This design was run with a modified .lib file in place of the original IHP SG13G2 PDK's. Gate delays, capacitances and power were changed (see the excerpt below), so these are not the results of the original IHP SG13G2. The PDK's .lef, .gds and wire RC files are unchanged.

<file path="src/rtl/fetch_inst_queue.sv">
// Instruction queue between the fetch/memory-response side and the decoder.
// Holds fetched words with PC, fault and branch-predict sideband, and presents
// the oldest entry to the decoder. A faulting fetch locks the input side until
// the queue is flushed. The head is read combinationally, so the earliest an
// entry reaches the decoder is the cycle after it was accepted.
module fetch_inst_queue #(
    parameter int DEPTH   = 4,
    parameter int DEPTH_N = 2
) (
    input  logic                 iCLOCK,
    input  logic                 inRESET,
    input  logic                 iFREE_DEFAULT,
    input  logic                 iPREVIOUS_VALID,
    input  logic                 iPREVIOUS_FAULT_PAGEFAULT,
    input  logic                 iPREVIOUS_FAULT_PRIVILEGE_ERROR,
    input  logic                 iPREVIOUS_FAULT_INVALID_INST,
    input  logic                 iPREVIOUS_PAGING_ENA,
    input  logic                 iPREVIOUS_KERNEL_ACCESS,
    input  logic                 iPREVIOUS_BRANCH_PREDICT,
    input  logic [31:0]          iPREVIOUS_BRANCH_PREDICT_ADDR,
    input  logic [31:0]          iPREVIOUS_INST,
    input  logic [31:0]          iPREVIOUS_PC,
    output logic                 oPREVIOUS_LOCK,
    output logic                 oNEXT_INST_VALID,
    output logic                 oNEXT_FAULT_PAGEFAULT,
    output logic                 oNEXT_FAULT_PRIVILEGE_ERROR,
    output logic                 oNEXT_FAULT_INVALID_INST,
    output logic                 oNEXT_PAGING_ENA,
    output logic                 oNEXT_KERNEL_ACCESS,
    output logic                 oNEXT_BRANCH_PREDICT,
    output logic [31:0]          oNEXT_BRANCH_PREDICT_ADDR,
    output logic [31:0]          oNEXT_INST,
    output logic [31:0]          oNEXT_PC,
    input  logic                 iNEXT_LOCK,
    output logic                 oFAULT_HOLD,
    output logic [DEPTH_N:0]     oCOUNT
);

    localparam int                ENTRY_W    = 102;
    localparam logic [DEPTH_N:0]  FULL_COUNT = (DEPTH_N+1)'(DEPTH);

    typedef enum logic {
        FILL       = 1'b0,
        FAULT_HOLD = 1'b1
    } state_t;

    // Entry layout: {pagefault, privilege, invalid, paging, kernel, predict,
    //                predict_addr[31:0], inst[31:0], pc[31:0]}
    logic [ENTRY_W-1:0] entry_mem [0:DEPTH-1];

    logic [DEPTH_N-1:0] rd_ptr_reg;
    logic [DEPTH_N-1:0] wr_ptr_reg;
    logic [DEPTH_N:0]   count_reg;
    state_t             state_reg;

    logic               lock;
    logic               push;
    logic               pop;
    logic               push_fault;
    logic [ENTRY_W-1:0] push_entry;
    logic [ENTRY_W-1:0] head_entry;

    // Input is refused while full (even if a pop happens this cycle) or after a fault.
    assign lock = (count_reg == FULL_COUNT) || (state_reg == FAULT_HOLD);
    assign push = iPREVIOUS_VALID && !lock && !iFREE_DEFAULT;
    assign pop  = (count_reg != '0) && !iNEXT_LOCK && !iFREE_DEFAULT;

    assign push_fault = iPREVIOUS_FAULT_PAGEFAULT || iPREVIOUS_FAULT_PRIVILEGE_ERROR ||
                        iPREVIOUS_FAULT_INVALID_INST;

    assign push_entry = {iPREVIOUS_FAULT_PAGEFAULT, iPREVIOUS_FAULT_PRIVILEGE_ERROR,
                         iPREVIOUS_FAULT_INVALID_INST, iPREVIOUS_PAGING_ENA,
                         iPREVIOUS_KERNEL_ACCESS, iPREVIOUS_BRANCH_PREDICT,
                         iPREVIOUS_BRANCH_PREDICT_ADDR, iPREVIOUS_INST, iPREVIOUS_PC};

    // Entry storage; contents need no reset because count masks them.
    always_ff @(posedge iCLOCK) begin
        if (push) begin
            entry_mem[wr_ptr_reg] <= push_entry;
        end
    end

    // Pointers, occupancy and fault-hold state; flush dominates push and pop.
    always_ff @(posedge iCLOCK or negedge inRESET) begin
        if (!inRESET) begin
            rd_ptr_reg <= '0;
            wr_ptr_reg <= '0;
            count_reg  <= '0;
            state_reg  <= FILL;
        end else if (iFREE_DEFAULT) begin
            rd_ptr_reg <= '0;
            wr_ptr_reg <= '0;
            count_reg  <= '0;
            state_reg  <= FILL;
        end else begin
            if (push) begin
                wr_ptr_reg <= wr_ptr_reg + DEPTH_N'(1);
            end
            if (pop) begin
                rd_ptr_reg <= rd_ptr_reg + DEPTH_N'(1);
            end
            if (push && !pop) begin
                count_reg <= count_reg + (DEPTH_N+1)'(1);
            end else if (pop && !push) begin
                count_reg <= count_reg - (DEPTH_N+1)'(1);
            end
            if (push && push_fault) begin
                state_reg <= FAULT_HOLD;
            end
        end
    end

    // Head presentation, forced to zero while empty so no stale entry is visible.
    always_comb begin
        head_entry = '0;
        if (count_reg != '0) begin
            head_entry = entry_mem[rd_ptr_reg];
        end
    end

    assign {oNEXT_FAULT_PAGEFAULT, oNEXT_FAULT_PRIVILEGE_ERROR, oNEXT_FAULT_INVALID_INST,
            oNEXT_PAGING_ENA, oNEXT_KERNEL_ACCESS, oNEXT_BRANCH_PREDICT,
            oNEXT_BRANCH_PREDICT_ADDR, oNEXT_INST, oNEXT_PC} = head_entry;

    assign oNEXT_INST_VALID = (count_reg != '0);
    assign oPREVIOUS_LOCK   = lock;
    assign oFAULT_HOLD      = (state_reg == FAULT_HOLD);
    assign oCOUNT           = count_reg;

endmodule
</file>
<file path="config.mk">
export PLATFORM = ihp-sg13g2
export DESIGN_NAME = fetch_inst_queue
export DESIGN_NICKNAME = d
export VERILOG_FILES = /design/src/rtl/fetch_inst_queue.sv
export SDC_FILE = /design/constraint.sdc
export NUM_CORES = 1
export LEC_CHECK = 0
export BUFFER_PORTS_ARGS = -buffer_cell sg13g2_buf_2
export CAP_MARGIN = 20
export CORE_MARGIN = 30
export CORE_UTILIZATION = 35
export DETAILED_ROUTE_END_ITERATION = 10
export LIB_FILES = /design/modified/sg13g2_stdcell_typ_1p20V_25C.lib
export SYNTH_ARGS = -nofsm -noshare
export SYNTH_HDL_FRONTEND = slang
export SYNTH_SLANG_ARGS = --single-unit
export TNS_END_PERCENT = 10
</file>
<file path="constraint.sdc">
create_clock -name iCLOCK -period 0.8 [get_ports iCLOCK]
set_input_delay 0.08 -clock iCLOCK [delete_from_list [all_inputs] [get_ports iCLOCK]]
set_output_delay 0.08 -clock iCLOCK [all_outputs]
set_load 0.01 [all_outputs]
</file>
<file path="ihp-sg13g2_excerpts/config.mk">
# Excerpt of ihp-sg13g2/config.mk
# A value set with ?= is a default, which the design's own settings replace.
export DONT_USE_CELLS += \
sg13g2_lgcp_1 \
sg13g2_sighold \
sg13g2_slgcp_1 \
sg13g2_dfrbp_2
export IO_PLACER_V ?= Metal2
export IO_PLACER_H ?= Metal3
export CORE_MARGIN ?= 17.5
export PLACE_DENSITY ?= 0.65
export MIN_ROUTING_LAYER    ?= Metal2
export MAX_ROUTING_LAYER    ?= Metal5
</file>
<file path="ihp-sg13g2_excerpts/tech.lef">
# Excerpt of ihp-sg13g2/lef/sg13g2_tech.lef
LAYER Metal1
  TYPE ROUTING ;
  DIRECTION HORIZONTAL ;
  PITCH 0.42 ;
  WIDTH 0.16 ;
END Metal1
LAYER Metal2
  TYPE ROUTING ;
  DIRECTION VERTICAL ;
  PITCH 0.48 ;
  WIDTH 0.20 ;
END Metal2
LAYER Metal3
  TYPE ROUTING ;
  DIRECTION HORIZONTAL ;
  PITCH 0.42 ;
  WIDTH 0.20 ;
END Metal3
LAYER Metal4
  TYPE ROUTING ;
  DIRECTION VERTICAL ;
  PITCH 0.48 ;
  WIDTH 0.20 ;
END Metal4
LAYER Metal5
  TYPE ROUTING ;
  DIRECTION HORIZONTAL ;
  PITCH 0.42 ;
  WIDTH 0.20 ;
END Metal5
# Excerpt of ihp-sg13g2/lef/sg13g2_stdcell.lef
SITE CoreSite
  CLASS CORE ;
  SIZE 0.48 BY 3.78 ;
END CoreSite
</file>
<file path="ihp-sg13g2_excerpts/setRC.tcl">
# Excerpt of ihp-sg13g2/setRC.tcl
# kohm/um and pF/um, for estimates until the routed wires are extracted.
set_layer_rc -layer Metal2 -resistance 2.53519E-03 -capacitance 1.69121E-04
set_layer_rc -layer Metal3 -resistance 1.54329E-03 -capacitance 1.82832E-04
set_layer_rc -layer Metal4 -resistance 6.31424E-04 -capacitance 1.66454E-04
set_layer_rc -layer Metal5 -resistance 6.84051E-04 -capacitance 8.57431E-05
set_wire_rc -signal -resistance 2.07259E-03 -capacitance 1.73072E-04
set_wire_rc -clock -resistance 2.48603E-03 -capacitance 1.44812E-04
</file>
<file path="ihp-sg13g2_excerpts/modified/cells.lib">
/* Modified .lib (not the original IHP SG13G2 values) */
/* An excerpt, not the whole library; the values are the modified ones that the flow read. It holds,
   for a selection of cell families, the type with the most total area after synthesis (run 1). Some
   cells of the worst setup path after layout (run 1) are included. Some of that path's arcs have
   their delay table, with only the index points near the path's slews and loads. Where several
   tables fit an arc's edges, the slowest sets its delay; tables that set no delay on this path are
   left out. Further tables are examples, with their first few index points only. Everything else is
   left out. */
/* /design/modified/sg13g2_stdcell_typ_1p20V_25C.lib (modified) */
library (sg13g2_stdcell_typ_1p20V_25C) {
  delay_model : table_lookup;
  capacitive_load_unit (1,pf);
  leakage_power_unit : "1pW";
  time_unit : "1ns";
  voltage_unit : "1V";
  nom_voltage : 1.2;
  power_lut_template (POWER_7x7ds1) {
    variable_1 : input_transition_time;
    variable_2 : total_output_net_capacitance;
  }
  lu_table_template (TIMING_DELAY_7x7ds1) {
    variable_1 : input_net_transition;
    variable_2 : total_output_net_capacitance;
  }
  power_lut_template (passive_POWER_7x1ds1) {
    variable_1 : input_transition_time;
  }
  cell (sg13g2_a21oi_1) {
    area : 9.072;
    cell_leakage_power : 74.41;
    pin (Y) {
      direction : "output";
      function : "!((A1*A2)+B1)";
      timing () {
        related_pin : "A1";
        timing_sense : negative_unate;
        timing_type : combinational;
        cell_rise (TIMING_DELAY_7x7ds1) {
          index_1 ("0.0186, 0.0966, 0.174");
          index_2 ("0.001, 0.0234");
          values ( \
            "0.0295534, 0.112583", \
            "0.0457681, 0.133032", \
            "0.0546441, 0.150225" \
          );
        }
      }
    }
    pin (A1) {
      direction : "input";
      capacitance : 0.00313448;
      rise_capacitance : 0.00310536;
      fall_capacitance : 0.0031636;
    }
    pin (A2) {
      direction : "input";
      capacitance : 0.00317147;
      rise_capacitance : 0.00321965;
      fall_capacitance : 0.00312329;
    }
    pin (B1) {
      direction : "input";
      capacitance : 0.00299342;
      rise_capacitance : 0.00306675;
      fall_capacitance : 0.0029201;
    }
  }
  cell (sg13g2_and2_1) {
    area : 9.072;
    cell_leakage_power : 90.8226;
    pin (X) {
      direction : "output";
      function : "(A*B)";
      timing () {
        related_pin : "A";
        timing_sense : positive_unate;
        timing_type : combinational;
        cell_rise (TIMING_DELAY_7x7ds1) {
          index_1 ("0.0186, 0.0966");
          index_2 ("0.001, 0.0234");
          values ( \
            "0.0397785, 0.0810492", \
            "0.0590923, 0.100947" \
          );
        }
      }
    }
    pin (A) {
      direction : "input";
      capacitance : 0.00279682;
      rise_capacitance : 0.00279881;
      fall_capacitance : 0.00279481;
    }
    pin (B) {
      direction : "input";
      capacitance : 0.00278973;
      rise_capacitance : 0.00284845;
      fall_capacitance : 0.00273101;
    }
  }
  cell (sg13g2_buf_16) {
    area : 45.36;
    pin (X) {
      direction : "output";
      function : "A";
      timing () {
        related_pin : "A";
        timing_sense : positive_unate;
        timing_type : combinational;
        cell_fall (TIMING_DELAY_7x7ds1) {
          index_1 ("0.0186, 0.0966, 0.174");
          index_2 ("0.001, 0.3744, 0.624");
          values ( \
            "0.0391362, 0.0803272, 0.102493", \
            "0.0620973, 0.104091, 0.126202", \
            "0.0773425, 0.120602, 0.142788" \
          );
        }
      }
    }
    pin (A) {
      direction : "input";
      capacitance : 0.0144924;
      rise_capacitance : 0.0147354;
      fall_capacitance : 0.0142494;
    }
  }
  cell (sg13g2_buf_2) {
    area : 9.072;
    pin (X) {
      direction : "output";
      function : "A";
      timing () {
        related_pin : "A";
        timing_sense : positive_unate;
        timing_type : combinational;
        cell_rise (TIMING_DELAY_7x7ds1) {
          index_1 ("0.0186, 0.0966");
          index_2 ("0.001, 0.0468");
          values ( \
            "0.0347623, 0.0782452", \
            "0.0579752, 0.102128" \
          );
        }
      }
    }
    pin (A) {
      direction : "input";
      capacitance : 0.00222637;
      rise_capacitance : 0.00226355;
      fall_capacitance : 0.00218919;
    }
  }
  cell (sg13g2_buf_8) {
    area : 23.5872;
    cell_leakage_power : 380.98;
    pin (X) {
      direction : "output";
      function : "A";
      timing () {
        related_pin : "A";
        timing_sense : positive_unate;
        timing_type : combinational;
        cell_fall (TIMING_DELAY_7x7ds1) {
          index_1 ("0.0186, 0.0966");
          index_2 ("0.001, 0.1872, 0.312");
          values ( \
            "0.0390853, 0.0797221, 0.101867", \
            "0.0621228, 0.10351, 0.125692" \
          );
        }
      }
    }
    pin (A) {
      direction : "input";
      capacitance : 0.00728091;
      rise_capacitance : 0.00740252;
      fall_capacitance : 0.00715931;
    }
  }
  cell (sg13g2_dfrbpq_1) {
    area : 48.9888;
    cell_leakage_power : 449.254;
    pin (Q) {
      direction : "output";
      function : "IQ";
    }
    pin (CLK) {
      direction : "input";
      capacitance : 0.00285277;
      rise_capacitance : 0.00305843;
      fall_capacitance : 0.00261283;
      internal_power () {
        rise_power (passive_POWER_7x1ds1) {
          index_1 ("0.0186, 0.0966, 0.174");
          values ( \
            "0.0107154, 0.0103407, 0.0103663" \
          );
        }
      }
    }
    pin (D) {
      direction : "input";
      capacitance : 0.00146221;
      rise_capacitance : 0.00145182;
      fall_capacitance : 0.00147261;
    }
    pin (RESET_B) {
      direction : "input";
      capacitance : 0.00523926;
      rise_capacitance : 0.00524949;
      fall_capacitance : 0.00523073;
    }
    ff (IQ,IQN) {
      clear : "RESET_B'";
      clocked_on : "CLK";
      next_state : "D";
    }
  }
  cell (sg13g2_dfrbpq_2) {
    area : 50.8032;
    pin (Q) {
      direction : "output";
      function : "IQ";
      timing () {
        related_pin : "CLK";
        timing_sense : non_unate;
        timing_type : rising_edge;
        cell_fall (TIMING_DELAY_7x7ds1) {
          index_1 ("0.0186, 0.0966, 0.174");
          index_2 ("0.0468, 0.078");
          values ( \
            "0.14896, 0.171748", \
            "0.173338, 0.196151", \
            "0.18979, 0.212605" \
          );
        }
      }
    }
    pin (CLK) {
      direction : "input";
      capacitance : 0.00286243;
      rise_capacitance : 0.00306844;
      fall_capacitance : 0.00262208;
    }
    pin (D) {
      direction : "input";
      capacitance : 0.00146598;
      rise_capacitance : 0.00145573;
      fall_capacitance : 0.00147624;
    }
    pin (RESET_B) {
      direction : "input";
      capacitance : 0.00528464;
      rise_capacitance : 0.00529531;
      fall_capacitance : 0.00527575;
    }
    ff (IQ,IQN) {
      clear : "RESET_B'";
      clocked_on : "CLK";
      next_state : "D";
    }
  }
  cell (sg13g2_inv_1) {
    area : 5.4432;
    cell_leakage_power : 43.4722;
    pin (Y) {
      direction : "output";
      function : "!(A)";
      timing () {
        related_pin : "A";
        timing_sense : negative_unate;
        timing_type : combinational;
        cell_rise (TIMING_DELAY_7x7ds1) {
          index_1 ("0.0186, 0.0966");
          index_2 ("0.001, 0.0234");
          values ( \
            "0.0113106, 0.0466933", \
            "0.0219084, 0.0700585" \
          );
        }
      }
    }
    pin (A) {
      direction : "input";
      capacitance : 0.00266673;
      rise_capacitance : 0.00271486;
      fall_capacitance : 0.00261861;
    }
  }
  cell (sg13g2_mux2_1) {
    area : 18.144;
    cell_leakage_power : 280.826;
    pin (X) {
      direction : "output";
      function : "(!S*A0)+(S*A1)";
      internal_power () {
        related_pin : "S";
        rise_power (POWER_7x7ds1) {
          index_1 ("0.0186, 0.0966, 0.174");
          index_2 ("0.001, 0.0234, 0.039");
          values ( \
            "0.0154305, 0.0160775, 0.0161243", \
            "0.0152752, 0.0158894, 0.0159887", \
            "0.0152222, 0.015716, 0.0158208" \
          );
        }
      }
    }
    pin (A0) {
      direction : "input";
      capacitance : 0.00205761;
      rise_capacitance : 0.00208903;
      fall_capacitance : 0.00202618;
    }
    pin (A1) {
      direction : "input";
      capacitance : 0.00213461;
      rise_capacitance : 0.00216591;
      fall_capacitance : 0.00210332;
    }
    pin (S) {
      direction : "input";
      capacitance : 0.00373723;
      rise_capacitance : 0.00377148;
      fall_capacitance : 0.00370298;
    }
  }
  cell (sg13g2_mux4_1) {
    area : 38.1024;
    pin (X) {
      direction : "output";
      function : "(A0*(!S0*!S1))+(A1*(S0*!S1))+(A2*(!S0*S1))+(A3*(S0*S1))";
      timing () {
        related_pin : "S0";
        timing_sense : negative_unate;
        timing_type : combinational;
        when : "(A2 * !A3 * S1)";
        cell_rise (TIMING_DELAY_7x7ds1) {
          index_1 ("0.0186, 0.0966");
          index_2 ("0.001, 0.0234, 0.039");
          values ( \
            "0.0966784, 0.141021, 0.165831", \
            "0.117194, 0.161716, 0.186386" \
          );
        }
      }
    }
    pin (A0) {
      direction : "input";
      capacitance : 0.00205898;
      rise_capacitance : 0.00209115;
      fall_capacitance : 0.0020268;
    }
    pin (A1) {
      direction : "input";
      capacitance : 0.00204221;
      rise_capacitance : 0.00207241;
      fall_capacitance : 0.00201202;
    }
    pin (A2) {
      direction : "input";
      capacitance : 0.00205798;
      rise_capacitance : 0.00208887;
      fall_capacitance : 0.00202708;
    }
    pin (A3) {
      direction : "input";
      capacitance : 0.00210368;
      rise_capacitance : 0.00213371;
      fall_capacitance : 0.00207364;
    }
    pin (S0) {
      direction : "input";
      capacitance : 0.0061041;
      rise_capacitance : 0.00727469;
      fall_capacitance : 0.00493351;
    }
    pin (S1) {
      direction : "input";
      capacitance : 0.00371336;
      rise_capacitance : 0.00375424;
      fall_capacitance : 0.00367247;
    }
  }
  cell (sg13g2_nand3_1) {
    area : 9.072;
    cell_leakage_power : 50.5672;
    pin (Y) {
      direction : "output";
      function : "!(A*B*C)";
      timing () {
        related_pin : "A";
        timing_sense : negative_unate;
        timing_type : combinational;
        cell_rise (TIMING_DELAY_7x7ds1) {
          index_1 ("0.0186, 0.0966");
          index_2 ("0.001, 0.0234, 0.039");
          values ( \
            "0.0161397, 0.0563139, 0.0835544", \
            "0.0310553, 0.0833918, 0.111508" \
          );
        }
      }
    }
    pin (A) {
      direction : "input";
      capacitance : 0.00285097;
      rise_capacitance : 0.00288658;
      fall_capacitance : 0.00281536;
    }
    pin (B) {
      direction : "input";
      capacitance : 0.0029794;
      rise_capacitance : 0.00308376;
      fall_capacitance : 0.00287503;
    }
    pin (C) {
      direction : "input";
      capacitance : 0.00294938;
      rise_capacitance : 0.00306925;
      fall_capacitance : 0.00282951;
    }
  }
  cell (sg13g2_nor2b_1) {
    area : 9.072;
    cell_leakage_power : 119.837;
    pin (Y) {
      direction : "output";
      function : "!(A+!B_N)";
      internal_power () {
        related_pin : "B_N";
        rise_power (POWER_7x7ds1) {
          index_1 ("0.0186, 0.0966");
          index_2 ("0.001, 0.0234");
          values ( \
            "0.00550096, 0.00571183", \
            "0.00537535, 0.00564527" \
          );
        }
      }
    }
    pin (A) {
      direction : "input";
      capacitance : 0.0026019;
      rise_capacitance : 0.00266767;
      fall_capacitance : 0.00253613;
    }
    pin (B_N) {
      direction : "input";
      capacitance : 0.00201668;
      rise_capacitance : 0.00204356;
      fall_capacitance : 0.00198981;
    }
  }
  cell (sg13g2_nor2b_2) {
    area : 12.7008;
    pin (Y) {
      direction : "output";
      function : "!(A+!B_N)";
      timing () {
        related_pin : "B_N";
        timing_sense : positive_unate;
        timing_type : combinational;
        cell_rise (TIMING_DELAY_7x7ds1) {
          index_1 ("0.0186, 0.0966");
          index_2 ("0.001, 0.0468");
          values ( \
            "0.069916, 0.190444", \
            "0.10376, 0.224393" \
          );
        }
      }
    }
    pin (A) {
      direction : "input";
      capacitance : 0.00504777;
      rise_capacitance : 0.0051869;
      fall_capacitance : 0.00490864;
    }
    pin (B_N) {
      direction : "input";
      capacitance : 0.00238562;
      rise_capacitance : 0.00242527;
      fall_capacitance : 0.00234597;
    }
  }
  cell (sg13g2_o21ai_1) {
    area : 9.072;
    cell_leakage_power : 112.71;
    pin (Y) {
      direction : "output";
      function : "!((A1+A2)*B1)";
      timing () {
        related_pin : "A1";
        timing_sense : negative_unate;
        timing_type : combinational;
        cell_rise (TIMING_DELAY_7x7ds1) {
          index_1 ("0.0186, 0.0966, 0.174");
          index_2 ("0.001, 0.0234, 0.039");
          values ( \
            "0.0407733, 0.136412, 0.2019", \
            "0.0581625, 0.15618, 0.22184", \
            "0.0694692, 0.173097, 0.238997" \
          );
        }
      }
    }
    pin (A1) {
      direction : "input";
      capacitance : 0.00343898;
      rise_capacitance : 0.00353346;
      fall_capacitance : 0.0033445;
    }
    pin (A2) {
      direction : "input";
      capacitance : 0.00340741;
      rise_capacitance : 0.00359809;
      fall_capacitance : 0.00321673;
    }
    pin (B1) {
      direction : "input";
      capacitance : 0.00327382;
      rise_capacitance : 0.00336561;
      fall_capacitance : 0.00318203;
    }
  }
  cell (sg13g2_or3_1) {
    area : 12.7008;
    cell_leakage_power : 120.704;
    pin (X) {
      direction : "output";
      function : "(A+B+C)";
      timing () {
        related_pin : "A";
        timing_sense : positive_unate;
        timing_type : combinational;
        cell_rise (TIMING_DELAY_7x7ds1) {
          index_1 ("0.0186, 0.0966");
          index_2 ("0.001, 0.0234");
          values ( \
            "0.0497084, 0.101792", \
            "0.0811903, 0.133577" \
          );
        }
      }
    }
    pin (A) {
      direction : "input";
      capacitance : 0.00238669;
      rise_capacitance : 0.00239643;
      fall_capacitance : 0.00237697;
    }
    pin (B) {
      direction : "input";
      capacitance : 0.00232542;
      rise_capacitance : 0.00235923;
      fall_capacitance : 0.00229161;
    }
    pin (C) {
      direction : "input";
      capacitance : 0.00221083;
      rise_capacitance : 0.00229944;
      fall_capacitance : 0.00212224;
    }
  }
  cell (sg13g2_tiehi) {
    area : 7.2576;
    cell_leakage_power : 70.26;
    pin (L_HI) {
      direction : "output";
      function : "1";
    }
  }
  cell (sg13g2_xnor2_1) {
    area : 14.5152;
    cell_leakage_power : 177.238;
    pin (Y) {
      direction : "output";
      function : "!(A^B)";
      timing () {
        related_pin : "A";
        timing_sense : non_unate;
        timing_type : combinational;
        cell_rise (TIMING_DELAY_7x7ds1) {
          index_1 ("0.0186, 0.0966, 0.174");
          index_2 ("0.001, 0.0234");
          values ( \
            "0.0299179, 0.102528", \
            "0.0450658, 0.120221", \
            "0.054476, 0.135502" \
          );
        }
      }
    }
    pin (A) {
      direction : "input";
      capacitance : 0.00421634;
      rise_capacitance : 0.00424124;
      fall_capacitance : 0.00419145;
    }
    pin (B) {
      direction : "input";
      capacitance : 0.00381623;
      rise_capacitance : 0.00383221;
      fall_capacitance : 0.00380026;
    }
  }
}
</file>
# results with the modified .lib
### After elaboration in Yosys (flattened, before gate mapping)

Memory sizes are Yosys's and may differ from the RTL's.
Index checks and enable logic that the tools add are counted.

| cells by class | value |
|---|---|
| reduce and logical (&&, ||, !) cells | 20 |
| eq/ne operators | 1 |
| multiplexer cells | 12 |
| $add $sub $neg | 4 |

Operator list:

| cell | number |
|---|---|
| $mux 102 | 1 |
| $mux 3 | 3 |
| $mux 2 | 4 |
| $logic_and 1x1->1 | 7 |
| $reduce_bool 2->1 | 3 |
| $reduce_bool 3->1 | 2 |
| $logic_not 1->1 | 5 |
| $add 2x1->2 const B | 2 |
| $mux 1 | 4 |
| $add 3x1->3 const B | 1 |
| $eq 3x3->1 const B | 1 |
| $logic_or 1x1->1 | 3 |
| $sub 3x1->3 const B | 1 |

| word-level totals | value |
|---|---|
| register bits after elaboration | 8 |
| logic and storage cells | 42 |
| output and inout bits | 108 |
| bits in writable memories | 408 |
| memories kept | 1 |

Memory list:

| memory | words | bits a word | rd ports | clocked after memory_dff | write ports | line | RTL |
|---|---|---|---|---|---|---|---|
| entry_mem | 4 | 102 | 1 | 0 | 1 | 49 | `logic [ENTRY_W-1:0] entry_mem [0:DEPTH-1];` |

### Logic depth before layout (Yosys ltp)

Gate-level depths: netlist (run 1).

| depth | value |
|---|---|
| depth in word-level cells | 10 |
| depth in mapped cells | 9 |
| mapped depth without buffers | 4 |

### Worst setup path after synthesis (run 1)

OpenSTA, ideal clock, no wires.

| timing path | value |
|---|---|
| path kind | register to register |
| start point | reg count_reg[0], in the netlist oCOUNT[0] |
| end point | mem entry_mem[3][100] |
| buffers on the path | 5 |
| cell stages (with the launch flop) | 10 |
| required time | 0.724 ns |
| setup slack | 0.114 ns |
| arrival time | 0.610 ns |
| path through | dfrbpq_1 > buf_8 > nor2_2 > and2_1 > buf_4 > or3_1 > buf_4 > buf_8 > buf_8 > mux2_1 |

| on the way | value |
|---|---|
| word-level cells in the longest chain between the ends | 7 |

RTL lines:

| item | line | RTL |
|---|---|---|
| start, declared | 53 | `logic [DEPTH_N:0] count_reg;` |
| start signal, assigned | 103 | `count_reg <= count_reg + (DEPTH_N+1)'(1);` |
| start signal, assigned | 105 | `count_reg <= count_reg - (DEPTH_N+1)'(1);` |
| $eq 3x3->1 | 64 | `assign lock = (count_reg == FULL_COUNT) \|\| (state_reg == FAULT_HOLD);` |
| $logic_or 1x1->1 | 64 |  |
| $logic_not 1->1 | 65 | `assign push = iPREVIOUS_VALID && !lock && !iFREE_DEFAULT;` |
| $logic_and 1x1->1 (2 in series) | 65 |  |
| $mux 1 | 78 | `if (push) begin` |
| $mux 1 (not written as such) | 79 | `entry_mem[wr_ptr_reg] <= push_entry;` |
| end, declared | 49 |  |

No other way between the ends.

### Worst setup path in the final report (run 1)

| timing path | value |
|---|---|
| start point | reg rd_ptr_reg[0] |
| end point | out oNEXT_INST[7] |

| on the way | value |
|---|---|
| word-level cells in the longest chain between the ends | 2 |

RTL lines:

| item | line | RTL |
|---|---|---|
| start, declared | 51 | `logic [DEPTH_N-1:0] rd_ptr_reg;` |
| start signal, assigned | 100 | `rd_ptr_reg <= rd_ptr_reg + DEPTH_N'(1);` |
| $mem_v2 4x102 | - |  |
| $mux 102 | 116 | `if (count_reg != '0) begin` |
| end, declared | 32 | `output logic [31:0] oNEXT_INST,` |

No other way between the ends.

### Use of the excerpt's cells after synthesis (run 1)

Cells by type:

| cell type | number | area of all instances (um^2) |
|---|---|---|
| dfrbpq_1 | 416 | 20379.3 |
| mux2_1 | 409 | 7420.9 |
| mux4_1 | 102 | 3886.4 |
| nor2b_1 | 105 | 952.6 |
| buf_8 | 30 | 707.6 |
| buf_2 | 27 | 244.9 |
| xnor2_1 | 4 | 58.1 |
| a21oi_1 | 5 | 45.4 |
| buf_16 | 1 | 45.4 |
| or3_1 | 3 | 38.1 |
| o21ai_1 | 4 | 36.3 |
| and2_1 | 3 | 27.2 |
| inv_1 | 5 | 27.2 |
| nand3_1 | 3 | 27.2 |
| tiehi | 1 | 7.3 |
| types not in the excerpt (10) | 61 | 642.3 |
| total | 1179 | 34546.2 |

### Slew, load and delay along the final worst setup path (run 1)

Loads are pin plus wire capacitance. Wire resistance can move a delay away from a plain table lookup.

| launch | value |
|---|---|
| path kind | register to output |
| clock arrival at the launching flip-flop | 0.1612 ns |

Arcs:

| cell type | timing arc | edges | wire delay to the input (ns) | slew at the input (ns) | fanout | output load (pF) | cell delay (ns) | arrival at the output (ns) |
|---|---|---|---|---|---|---|---|---|
| dfrbpq_2 | CLK->Q | rise->fall | 0.0000 | 0.0152 | 6 | 0.0692 | 0.1632 | 0.3244 |
| buf_8 | A->X | fall->fall | 0.0005 | 0.0742 | 5 | 0.0748 | 0.0697 | 0.3946 |
| buf_16 | A->X | fall->fall | 0.0038 | 0.0286 | 4 | 0.0349 | 0.0457 | 0.4441 |
| mux4_1 | S0->X | fall->rise | 0.0002 | 0.0140 | 1 | 0.0105 | 0.1143 | 0.5586 |
| nor2b_2 | B_N->Y | rise->rise | 0.0002 | 0.0342 | 1 | 0.0123 | 0.1064 | 0.6651 |
| buf_2 | A->X | rise->rise | 0.0003 | 0.0660 | 1 | 0.0149 | 0.0621 | 0.7275 |

| end of the path | value |
|---|---|
| arrival time | 0.7278 ns |
| required time | 0.7200 ns |
| setup slack | -0.0078 ns |

# results with the modified .lib
==> results of run 1 <==
cell usage after synthesis:
| library cell | number |
|---|---|
| dfrbpq_1 | 416 |
| nand2b_1 | 2 |
| buf_8 | 30 |
| or2_1 | 2 |
| a221oi_1 | 1 |
| buf_16 | 1 |
| nand3_1 | 3 |
| nor2_1 | 7 |
| inv_1 | 5 |
| mux4_1 | 102 |
| buf_2 | 27 |
| o21ai_1 | 4 |
| a21oi_1 | 5 |
| mux2_1 | 409 |
| nor3_1 | 5 |
| tiehi | 1 |
| buf_4 | 20 |
| and2_1 | 3 |
| or3_1 | 3 |
| buf_1 | 19 |
| nand3b_1 | 1 |
| nor2_2 | 2 |
| nor2b_1 | 105 |
| nor3_2 | 2 |
| xnor2_1 | 4 |
path summary, 6_finish.rpt:
check / slack (ns) / start / end
worst max-delay path: -0.008 / rd_ptr_reg[0] / oNEXT_INST[7]
worst min-delay path: 0.04 / iPREVIOUS_INST[31] / entry_mem[1][63]
min in group asynchronous: 0.08 / inRESET / oCOUNT[2]
worst min register to register: 0.18 / entry_mem[1][63] / entry_mem[1][63]
worst max register to register: 0.03 / oCOUNT[0] / entry_mem[0][57]
max in group asynchronous: 0.70 / inRESET / wr_ptr_reg[1]
final cells by class:
cell class                 count  share of cell area, %
multi-input combinational    660                   28.6
tie                          408                   6.61
timing repair buffer         472                   12.7
clock buffer                  65                   6.58
inverter                       5                 0.0607
sequential                   416                   45.5
cell families after synthesis:
logic type | synth area share (%)
AO/OA/AOI/OAI | 0.278
XOR/XNOR | 0.168
buffers and inverters | 4.21
flip-flops | 59.0
multiplexers | 32.7
other | 0.0210
AND/OR/NAND/NOR | 3.60
layout by cell type, fill, tap and decap left out, types with 5 or more instances in the layout:
cell and n:
inv_1 5, buf_4 31, nor2b_1 75, buf_1 59, buf_2 271, mux4_1 102, dlygate4sd3_1 81, nor2_1 7
buf_8 16, tiehi 408, buf_16 79, mux2_1 409, dfrbpq_1 414, nor2b_2 30, a21oi_1 5
metal layers:
layer | wire length [um] | GRT usage (%) | vias to the layer above | part of all wire [%]
Metal5 | 84 | 0 | - | 0.13
Metal4 | 463 | 0 | 3 | 0.70
Metal3 | 30500 | 10.3 | 58 | 46
Metal2 | 35500 | 14.5 | 4990 | 53
Metal1 | - | - | 6038 | -
critical path, delay by kind of cell, from the launching register on:
kind / cells / cell delay [ns]
buf+inv: 3 / 0.18
flops: 1 / 0.16
mux: 1 / 0.11
simple gates: 1 / 0.11
power by group:
part	total [uW]	internal, uW	switching, uW
combinational	13500	10600	2880
clock	21700	15800	5940
sequential	37000	35300	1710
total	72200	61700	10500
timing repair:
action / CTS / global route
hold buffers: 56 / 25
endpoints found under the hold margin: 147 / 45
endpoints found under the setup margin: 114 / 367
setup buffers: 5 / 10
resized for setup: 115 / 70
pin swaps: 1 / 2
per-stage QoR:
stage               worst slack (ns)  total power [uW]  instance area [um^2]  instances
floorplan                      0.114             46600                 37500       1586
global placement             -0.0376             49200                 39300       1866
detailed placement           -0.0185             49500                 39300       1866
CTS                          -0.0566             72200                 44000       1992
global route                 -0.0997             74500                 44800       2026
finish                      -0.00775             72200                 44800       2026
==> impl_metrics.env, run 1 <==
export IMPL_status="finished with violations"
export IMPL_violations="setup timing"
export IMPL_utilization_pct=45.5
export IMPL_root_buffer="buf_16"
export IMPL_cts_sink_count=416
export IMPL_timing_final_max_slew_violations=0
export IMPL_synth_sequential_area_ratio_pct=59.0
export IMPL_layout_area_seq_um2=20400
export IMPL_place_hpwl_um=50800
export IMPL_fin_ws_ns=-0.00775
export IMPL_wl_um=66500
export IMPL_tritoncts="done"
export IMPL_setup_repair_after_global_routing_missed_its_margin="yes"
export IMPL_floorplan_initialDensity_pct=35.1
export IMPL_total_leakage_power_uw=4.27
export IMPL_die_area_um2=140000
export IMPL_drive_gt1_share_pct=21.5
export IMPL_path_class="reg2out"
export IMPL_core_region_area_um2=98500
export IMPL_ff2ff_path_depth=7
export IMPL_grt_pass1_wl_um=98100
export IMPL_total_congestion_overflow=0
export IMPL_pin_count=215
export IMPL_routed_wire_length_per_instance_um=32.8
export IMPL_synthesis_instances=1179
export IMPL_maxSlewHeadroom_pct=93.3
export IMPL_first_global_vias=12700
export IMPL_grt_total_usage_pct=6.10
export IMPL_post_synth_main_area_contributors="dfrbpq_1 59%, mux2_1 21%, mux4_1 11%, nor2b_1 2.8%, buf_8 2.0%"
export IMPL_worst_path_max_fanout=6
export IMPL_hold_violations=0
export IMPL_synth_lib_cells_used_distinct=25
export IMPL_quantity_of_i_o_buffers_inserted_on_ports=214
export IMPL_antenna_diode_count=0
export IMPL_postRouteAntennaNets=0
export IMPL_critical_path_slowest_cell="dfrbpq_2"
export IMPL_post_route_period_util_pct=101
export IMPL_detailroute_via_count=11100
export IMPL_postSynthRegisterBits=416
export IMPL_clock_fmax_mhz=1240
export IMPL_power_density_nw_per_um2=1610
export IMPL_registers_top_by_ff_count="entry_mem"
export IMPL_cts_bufs_inserted=61
export IMPL_antenna_found_initial=0
export IMPL_gp_congestion=0.533
export IMPL_fp_dieW_um=374
export IMPL_clk_pin_slew_ns=0.02
export IMPL_core_rowCount=83
export IMPL_finalSetupViolCount=1
export IMPL_finalCriticalPeriod_ns=0.808
export IMPL_cts_htree_levels=3
export IMPL_clock_latency_ns=0.16
export IMPL_synth_top_area_cell="dfrbpq_1"
export IMPL_grt_max_degree=9
export IMPL_post_route_drc_count=0
export IMPL_synth_top_area_share_pct=59.0
export IMPL_critical_path_required_ns=0.72
export IMPL_syn_avg_cell_area_um2=29.3
export IMPL_clock_tree_buffer_depth=3
export IMPL_nFillCells=5416
export IMPL_syn2layout_area_growth_pct=29.7
export IMPL_start_kind="flop"
export IMPL_number_of_flip_flops_in_the_largest_register=408
export IMPL_finalClockSkew_ns=0.00628
export IMPL_hold_class="in2reg"
export IMPL_fp_dieH_um=374
export IMPL_number_of_max_fanout_violations_in_the_final_report=0
export IMPL_min_path_cells=2
export IMPL_worst_ir_drop_vdd_uv=26600
export IMPL_final_layout_setup_total_negative_slack_ns=-0.00775
export IMPL_crit_path_end_kind="output pin"
export IMPL_multi_input_area_um2=12800
export IMPL_worst_slew_pin_transition_ns=0.167
export IMPL_max_cap_violations=0
export IMPL_critPathMaxStageDelay_ns=0.16
export IMPL_final_nets=2131
export IMPL_worstPathArrival_ns=0.73
export IMPL_first_iter_violations=371
export IMPL_dr_pass1_iters=4
export IMPL_ys_warnings_count=1
export IMPL_vias_per_cell=5.47
export IMPL_critical_path_cell_chain="buf_8 > buf_16 > mux4_1 > nor2b_2 > buf_2"
export IMPL_hold_ws_ns=0.0421
export IMPL_post_synth_instance_area_um2=34500
export IMPL_tapCellCount=0
Power figures use the tool's default switching activity.
==> inputs of run 2 (changes only) <==
CORE_UTILIZATION = 45   (was 35)
PLACE_DENSITY = 0.66   (was default)
# results with the modified .lib
==> run 2 against run 1 <==
Net effect: the run still ends with setup timing unresolved; setup slack got worse by 0.031 ns; clock skew fell by 0.00057 ns; maximum frequency fell by 3.7%; via count rose by 2.0%; sequential cell count did not move.
==> impl_metrics.env, run 2 (same netlist as run 1, synthesis figures left out) <==
export IMPL_total_leakage_power_uw=2.55
export IMPL_power_density_nw_per_um2=1560
export IMPL_finalSetupViolCount=61
export IMPL_final_layout_setup_total_negative_slack_ns=-0.590
export IMPL_total_congestion_overflow=0
export IMPL_pin_count=215
export IMPL_start_kind="flop"
export IMPL_root_buffer="buf_8"
export IMPL_fp_dieW_um=337
export IMPL_place_hpwl_um=49200
export IMPL_die_area_um2=114000
export IMPL_first_global_vias=12900
export IMPL_cts_htree_levels=3
export IMPL_worstPathArrival_ns=0.76
export IMPL_cts_bufs_inserted=61
export IMPL_registers_top_by_ff_count="entry_mem"
export IMPL_reg2reg_slack_ns=-0.01
export IMPL_worstHoldEndpoint="oCOUNT[1]"
export IMPL_core_rowCount=73
export IMPL_first_iter_violations=297
export IMPL_worst_ir_drop_vdd_uv=17300
export IMPL_setup_repair_after_global_routing_missed_its_margin="yes"
export IMPL_r2r_start="oFAULT_HOLD"
export IMPL_number_of_max_fanout_violations_in_the_final_report=0
export IMPL_tapCellCount=0
export IMPL_globalRoutemetal3Util_pct=11.9
export IMPL_nFillCells=3533
export IMPL_timing_final_max_slew_violations=0
export IMPL_finalCriticalPeriod_ns=0.838
export IMPL_drive_gt1_share_pct=22.7
export IMPL_core_region_area_um2=76300
export IMPL_quantity_of_i_o_buffers_inserted_on_ports=214
export IMPL_routed_wire_length_per_instance_um=31.2
export IMPL_cts_sink_count=416
export IMPL_gr_usage_metal2_pct=18.1
export IMPL_antenna_found_initial=0
export IMPL_hold_class="in2reg"
export IMPL_instances_no_fill=2085
export IMPL_total_power_uw=71600
export IMPL_fin_ws_ns=-0.0384
export IMPL_maxSlewHeadroom_pct=95.0
export IMPL_detailroute_via_count=11300
export IMPL_clock_latency_ns=0.19
export IMPL_clock_fmax_mhz=1190
export IMPL_global_route_layer_with_the_greatest_usage="Metal2"
export IMPL_finalClockSkew_ns=0.00571
export IMPL_fp_dieH_um=337
export IMPL_hold_path_startpoint="iNEXT_LOCK"
export IMPL_antenna_diode_count=0
export IMPL_gp_congestion=0.513
export IMPL_violations="setup timing"
export IMPL_dr_pass1_iters=4
export IMPL_clk_pin_slew_ns=0.02
export IMPL_most_common_layout_cells="412 x dfrbpq_1, 409 x mux2_1, 408 x tiehi, 270 x buf_2"
export IMPL_post_route_drc_count=0
export IMPL_worst_slew_pin_transition_ns=0.125
export IMPL_post_route_period_util_pct=105
export IMPL_final_common_cell="dfrbpq_1"
export IMPL_path_class="reg2out"
export IMPL_wl_um=65100
export IMPL_ff2ff_path_depth=8
export IMPL_min_path_cells=3
export IMPL_critical_path_required_ns=0.72
export IMPL_grt_pass1_wl_um=96700
export IMPL_endpoint_of_the_lowest_slack_register_to_register_path="entry_mem[0][14]"
export IMPL_hold_violations=0
export IMPL_utilization_pct=60.1
export IMPL_worst_path_max_fanout=7
export IMPL_placed_cells=1890
export IMPL_use_metal4_pct=0
export IMPL_syn2layout_area_growth_pct=32.6
export IMPL_floorplan_initialDensity_pct=45.3
export IMPL_grt_total_usage_pct=7.35
export IMPL_postRouteAntennaNets=0
export IMPL_grt_max_degree=9
export IMPL_number_of_flip_flops_in_the_largest_register=408
export IMPL_tritoncts="done"
export IMPL_crit_path_end_kind="output pin"
export IMPL_final_nets=2190
export IMPL_status="finished with violations"
export IMPL_vias_per_cell=5.43
export IMPL_max_cap_violations=0
export IMPL_clock_tree_buffer_depth=3
-- run 2: how the worst max path moves through the flow --
stage	startpoint	to	cells past startpoint
final	rd_ptr_reg[0]	oNEXT_INST[8]	6
after global routing	rd_ptr_reg[0]	oNEXT_INST[9]	6
after CTS	rd_ptr_reg[0]	oNEXT_INST[9]	6
after detailed placement	oCOUNT[0]	oNEXT_PC[4]	7
after global placement	oCOUNT[0]	oNEXT_INST[23]	7
after floorplan	oCOUNT[0]	entry_mem[3][100]	9
-- run 2: layout make-up --
class | instances | area [um^2] | share of cell area, %
repair buffers | 531 | 6780 | 14.8
multi-input cells | 660 | 12900 | 28.2
tie cells | 408 | 2960 | 6.46
flip-flops and latches | 416 | 20400 | 44.5
clock buffers | 65 | 2750 | 6.01
inverters | 5 | 32.7 | 0.0713
-- run 2: what timing repair did --
item                                    in CTS  in global routing
setup buffers                               15                 17
gates resized for setup                    143                106
endpoints found under the hold margin      393                  5
pin swaps                                    1                  3
endpoints found under the setup margin     141                330
gates cloned                                 0                  0
hold buffers                               100                  2
-- run 2: metrics by stage --
step / hold WS [ns] / cell area, um^2 / setup slack, ns
after detailed placement: 0.183 / 39500 / -0.236
after global routing: 0.00302 / 45800 / -0.121
after CTS: 0.000405 / 45000 / -0.0817
after floorplan: 0.143 / 37500 / 0.114
after global placement: 0.182 / 39500 / -0.278
final: 0.0380 / 45800 / -0.0384
-- run 2: metal layers --
metal	routed length [um]	share of wire, %
Metal2	36100	55
Metal3	28700	44
Metal4	323	0.50
Metal5	4	0.0061
-- run 2: where the power goes --
part	internal [uW]	switching, uW
clock	14600	5750
combinational	11300	2930
sequential	35300	1720
total	61200	10400
-- run 2: worst max-delay path, cell delays in order (launching register included) --
cell,delay (ns)
dfrbpq_2,0.15
buf_16,0.06
buf_1,0.05
buf_8,0.05
mux4_1,0.13
nor2b_2,0.08
buf_2,0.05
==> inputs of run 3 (changes only) <==
TNS_END_PERCENT = default   (was 10)
# results with the modified .lib
==> run 3 against run 2 <==
Net effect: the flow still finishes with violations (setup timing); design area grew 1.8%; critical path type unchanged; utilization increased by 1.1 points; sequential cell count did not move; register-to-register slack improved by 0.05 ns; non-clock buffer count grew 21; count of clock-buffer cells in the layout is the same; highest routed layer is now Metal4; maximum frequency about the same; sequential share of layout area is 0.78 points lower.
==> impl_metrics.env, run 3 (same netlist as run 1, synthesis figures left out) <==
export IMPL_crit_path_end_kind="output pin"
export IMPL_tapCellCount=0
export IMPL_power_density_nw_per_um2=1550
export IMPL_finalCriticalPeriod_ns=0.838
export IMPL_final_common_cell="dfrbpq_1"
export IMPL_dr_pass1_iters=4
export IMPL_worst_path_max_fanout=7
export IMPL_wl_um=65900
export IMPL_total_power_uw=72200
export IMPL_final_nets=2211
export IMPL_max_cap_violations=0
export IMPL_hold_class="in2reg"
export IMPL_placement_setup_worst_slack_ns=-0.236
export IMPL_place_hpwl_um=49200
export IMPL_number_of_max_fanout_violations_in_the_final_report=0
export IMPL_detailed_place_area_um2=39500
export IMPL_fp_dieW_um=337
export IMPL_syn2layout_area_growth_pct=35.0
export IMPL_detailroute_via_count=11400
export IMPL_stdcell_area_um2=46600
export IMPL_grt_max_degree=9
export IMPL_worst_slew_pin_transition_ns=0.118
export IMPL_setup_repair_after_global_routing_missed_its_margin="yes"
export IMPL_status="finished with violations"
export IMPL_path_class="reg2out"
export IMPL_gp_congestion=0.513
export IMPL_core_rowCount=73
export IMPL_core_region_area_um2=76300
export IMPL_most_common_layout_cells="412 x dfrbpq_1, 409 x mux2_1, 408 x tiehi, 265 x buf_2"
export IMPL_first_global_vias=13000
export IMPL_cts_sink_count=416
export IMPL_number_of_flip_flops_in_the_largest_register=408
export IMPL_timing_final_max_slew_violations=0
export IMPL_clock_tree_buffer_depth=3
export IMPL_maxSlewHeadroom_pct=95.3
export IMPL_grt_pass1_wl_um=97700
export IMPL_root_buffer="buf_8"
export IMPL_vias_per_cell=5.41
export IMPL_start_kind="flop"
export IMPL_postRouteAntennaNets=0
export IMPL_clock_latency_ns=0.19
export IMPL_finalSetupViolCount=46
export IMPL_fin_ws_ns=-0.0380
export IMPL_die_area_um2=114000
export IMPL_worst_ir_drop_vdd_uv=19000
export IMPL_cts_bufs_inserted=61
export IMPL_first_iter_violations=351
export IMPL_registers_top_by_ff_count="entry_mem"
export IMPL_clk_pin_slew_ns=0.02
export IMPL_post_route_period_util_pct=105
export IMPL_total_congestion_overflow=0
export IMPL_grt_total_usage_pct=7.43
export IMPL_tritoncts="done"
export IMPL_clock_fmax_mhz=1190
export IMPL_post_route_drc_count=0
export IMPL_antenna_diode_count=0
export IMPL_quantity_of_i_o_buffers_inserted_on_ports=214
export IMPL_cts_htree_levels=3
export IMPL_final_layout_setup_total_negative_slack_ns=-0.454
export IMPL_worstPathArrival_ns=0.76
export IMPL_total_leakage_power_uw=2.50
export IMPL_routed_wire_length_per_instance_um=31.3
export IMPL_drive_gt1_share_pct=25.3
export IMPL_hold_violations=0
export IMPL_fp_dieH_um=337
export IMPL_antenna_found_initial=0
export IMPL_violations="setup timing"
export IMPL_critical_path_required_ns=0.72
export IMPL_floorplan_initialDensity_pct=45.3
export IMPL_pin_count=215
export IMPL_finalClockSkew_ns=0.00659
-- run 3: path summary, 6_finish.rpt --
path,startpoint,to,slack (ns),cells after the start
hold reg to reg,entry_mem[1][6],entry_mem[1][6],0.18,1
setup reg to reg,oFAULT_HOLD,entry_mem[0][66],0.04,9
max in group asynchronous,inRESET,rd_ptr_reg[0],0.73,1
hold / removal,iNEXT_LOCK,oCOUNT[1],0.04,3
min in group asynchronous,inRESET,oCOUNT[0],0.06,1
setup / recovery,rd_ptr_reg[0],oNEXT_INST[18],-0.04,6
-- run 3: cell type report --
class / instances / area [um^2]
Clock buffer: 65 / 2750
Fill cell: 3498 / 29600
Inverter: 5 / 39.9
Multi-Input combinational cell: 660 / 13000
Sequential cell: 416 / 20400
Tie cell: 408 / 2960
Timing Repair Buffer: 552 / 7480
-- run 3: routing by layer --
layer / up-vias / wire length, um / track usage, %
Metal5: - / 0 / 0
Metal4: 0 / 649 / 0
Metal3: 81 / 28800 / 12.0
Metal2: 5115 / 36400 / 18.3
Metal1: 6201 / - / -
-- run 3: critical path: stages, from the launching register on --
cell and delay (ns):
dfrbpq_2 0.14, buf_2 0.06, buf_16 0.05, buf_1 0.04, mux4_1 0.13, nor2b_1 0.09
buf_2 0.06
-- run 3: stage by stage --
step | hold slack (ns) | cells | util [%]
finish | 0.0431 | 2106 | 61.1
detailed placement | 0.183 | 1890 | 51.8
floorplan | 0.143 | 1586 | -
global route | 0.00722 | 2106 | 61.1
CTS | 0.000405 | 2082 | 59.8
global placement | 0.182 | 1889 | 51.8
-- run 3: power breakdown --
part	internal (uW)	switching [uW]	total (uW)
Clock	14600	5760	20400
Sequential	35300	1720	37000
Combinational	11700	3010	14700
Total	61700	10500	72200
-- run 3: repair_timing --
action,CTS,global route
hold buffers,100,2
endpoints found under the hold margin,393,5
resized for setup,202,166
setup buffers,29,29
pin swaps,4,6
setup endpoints to repair,141,343
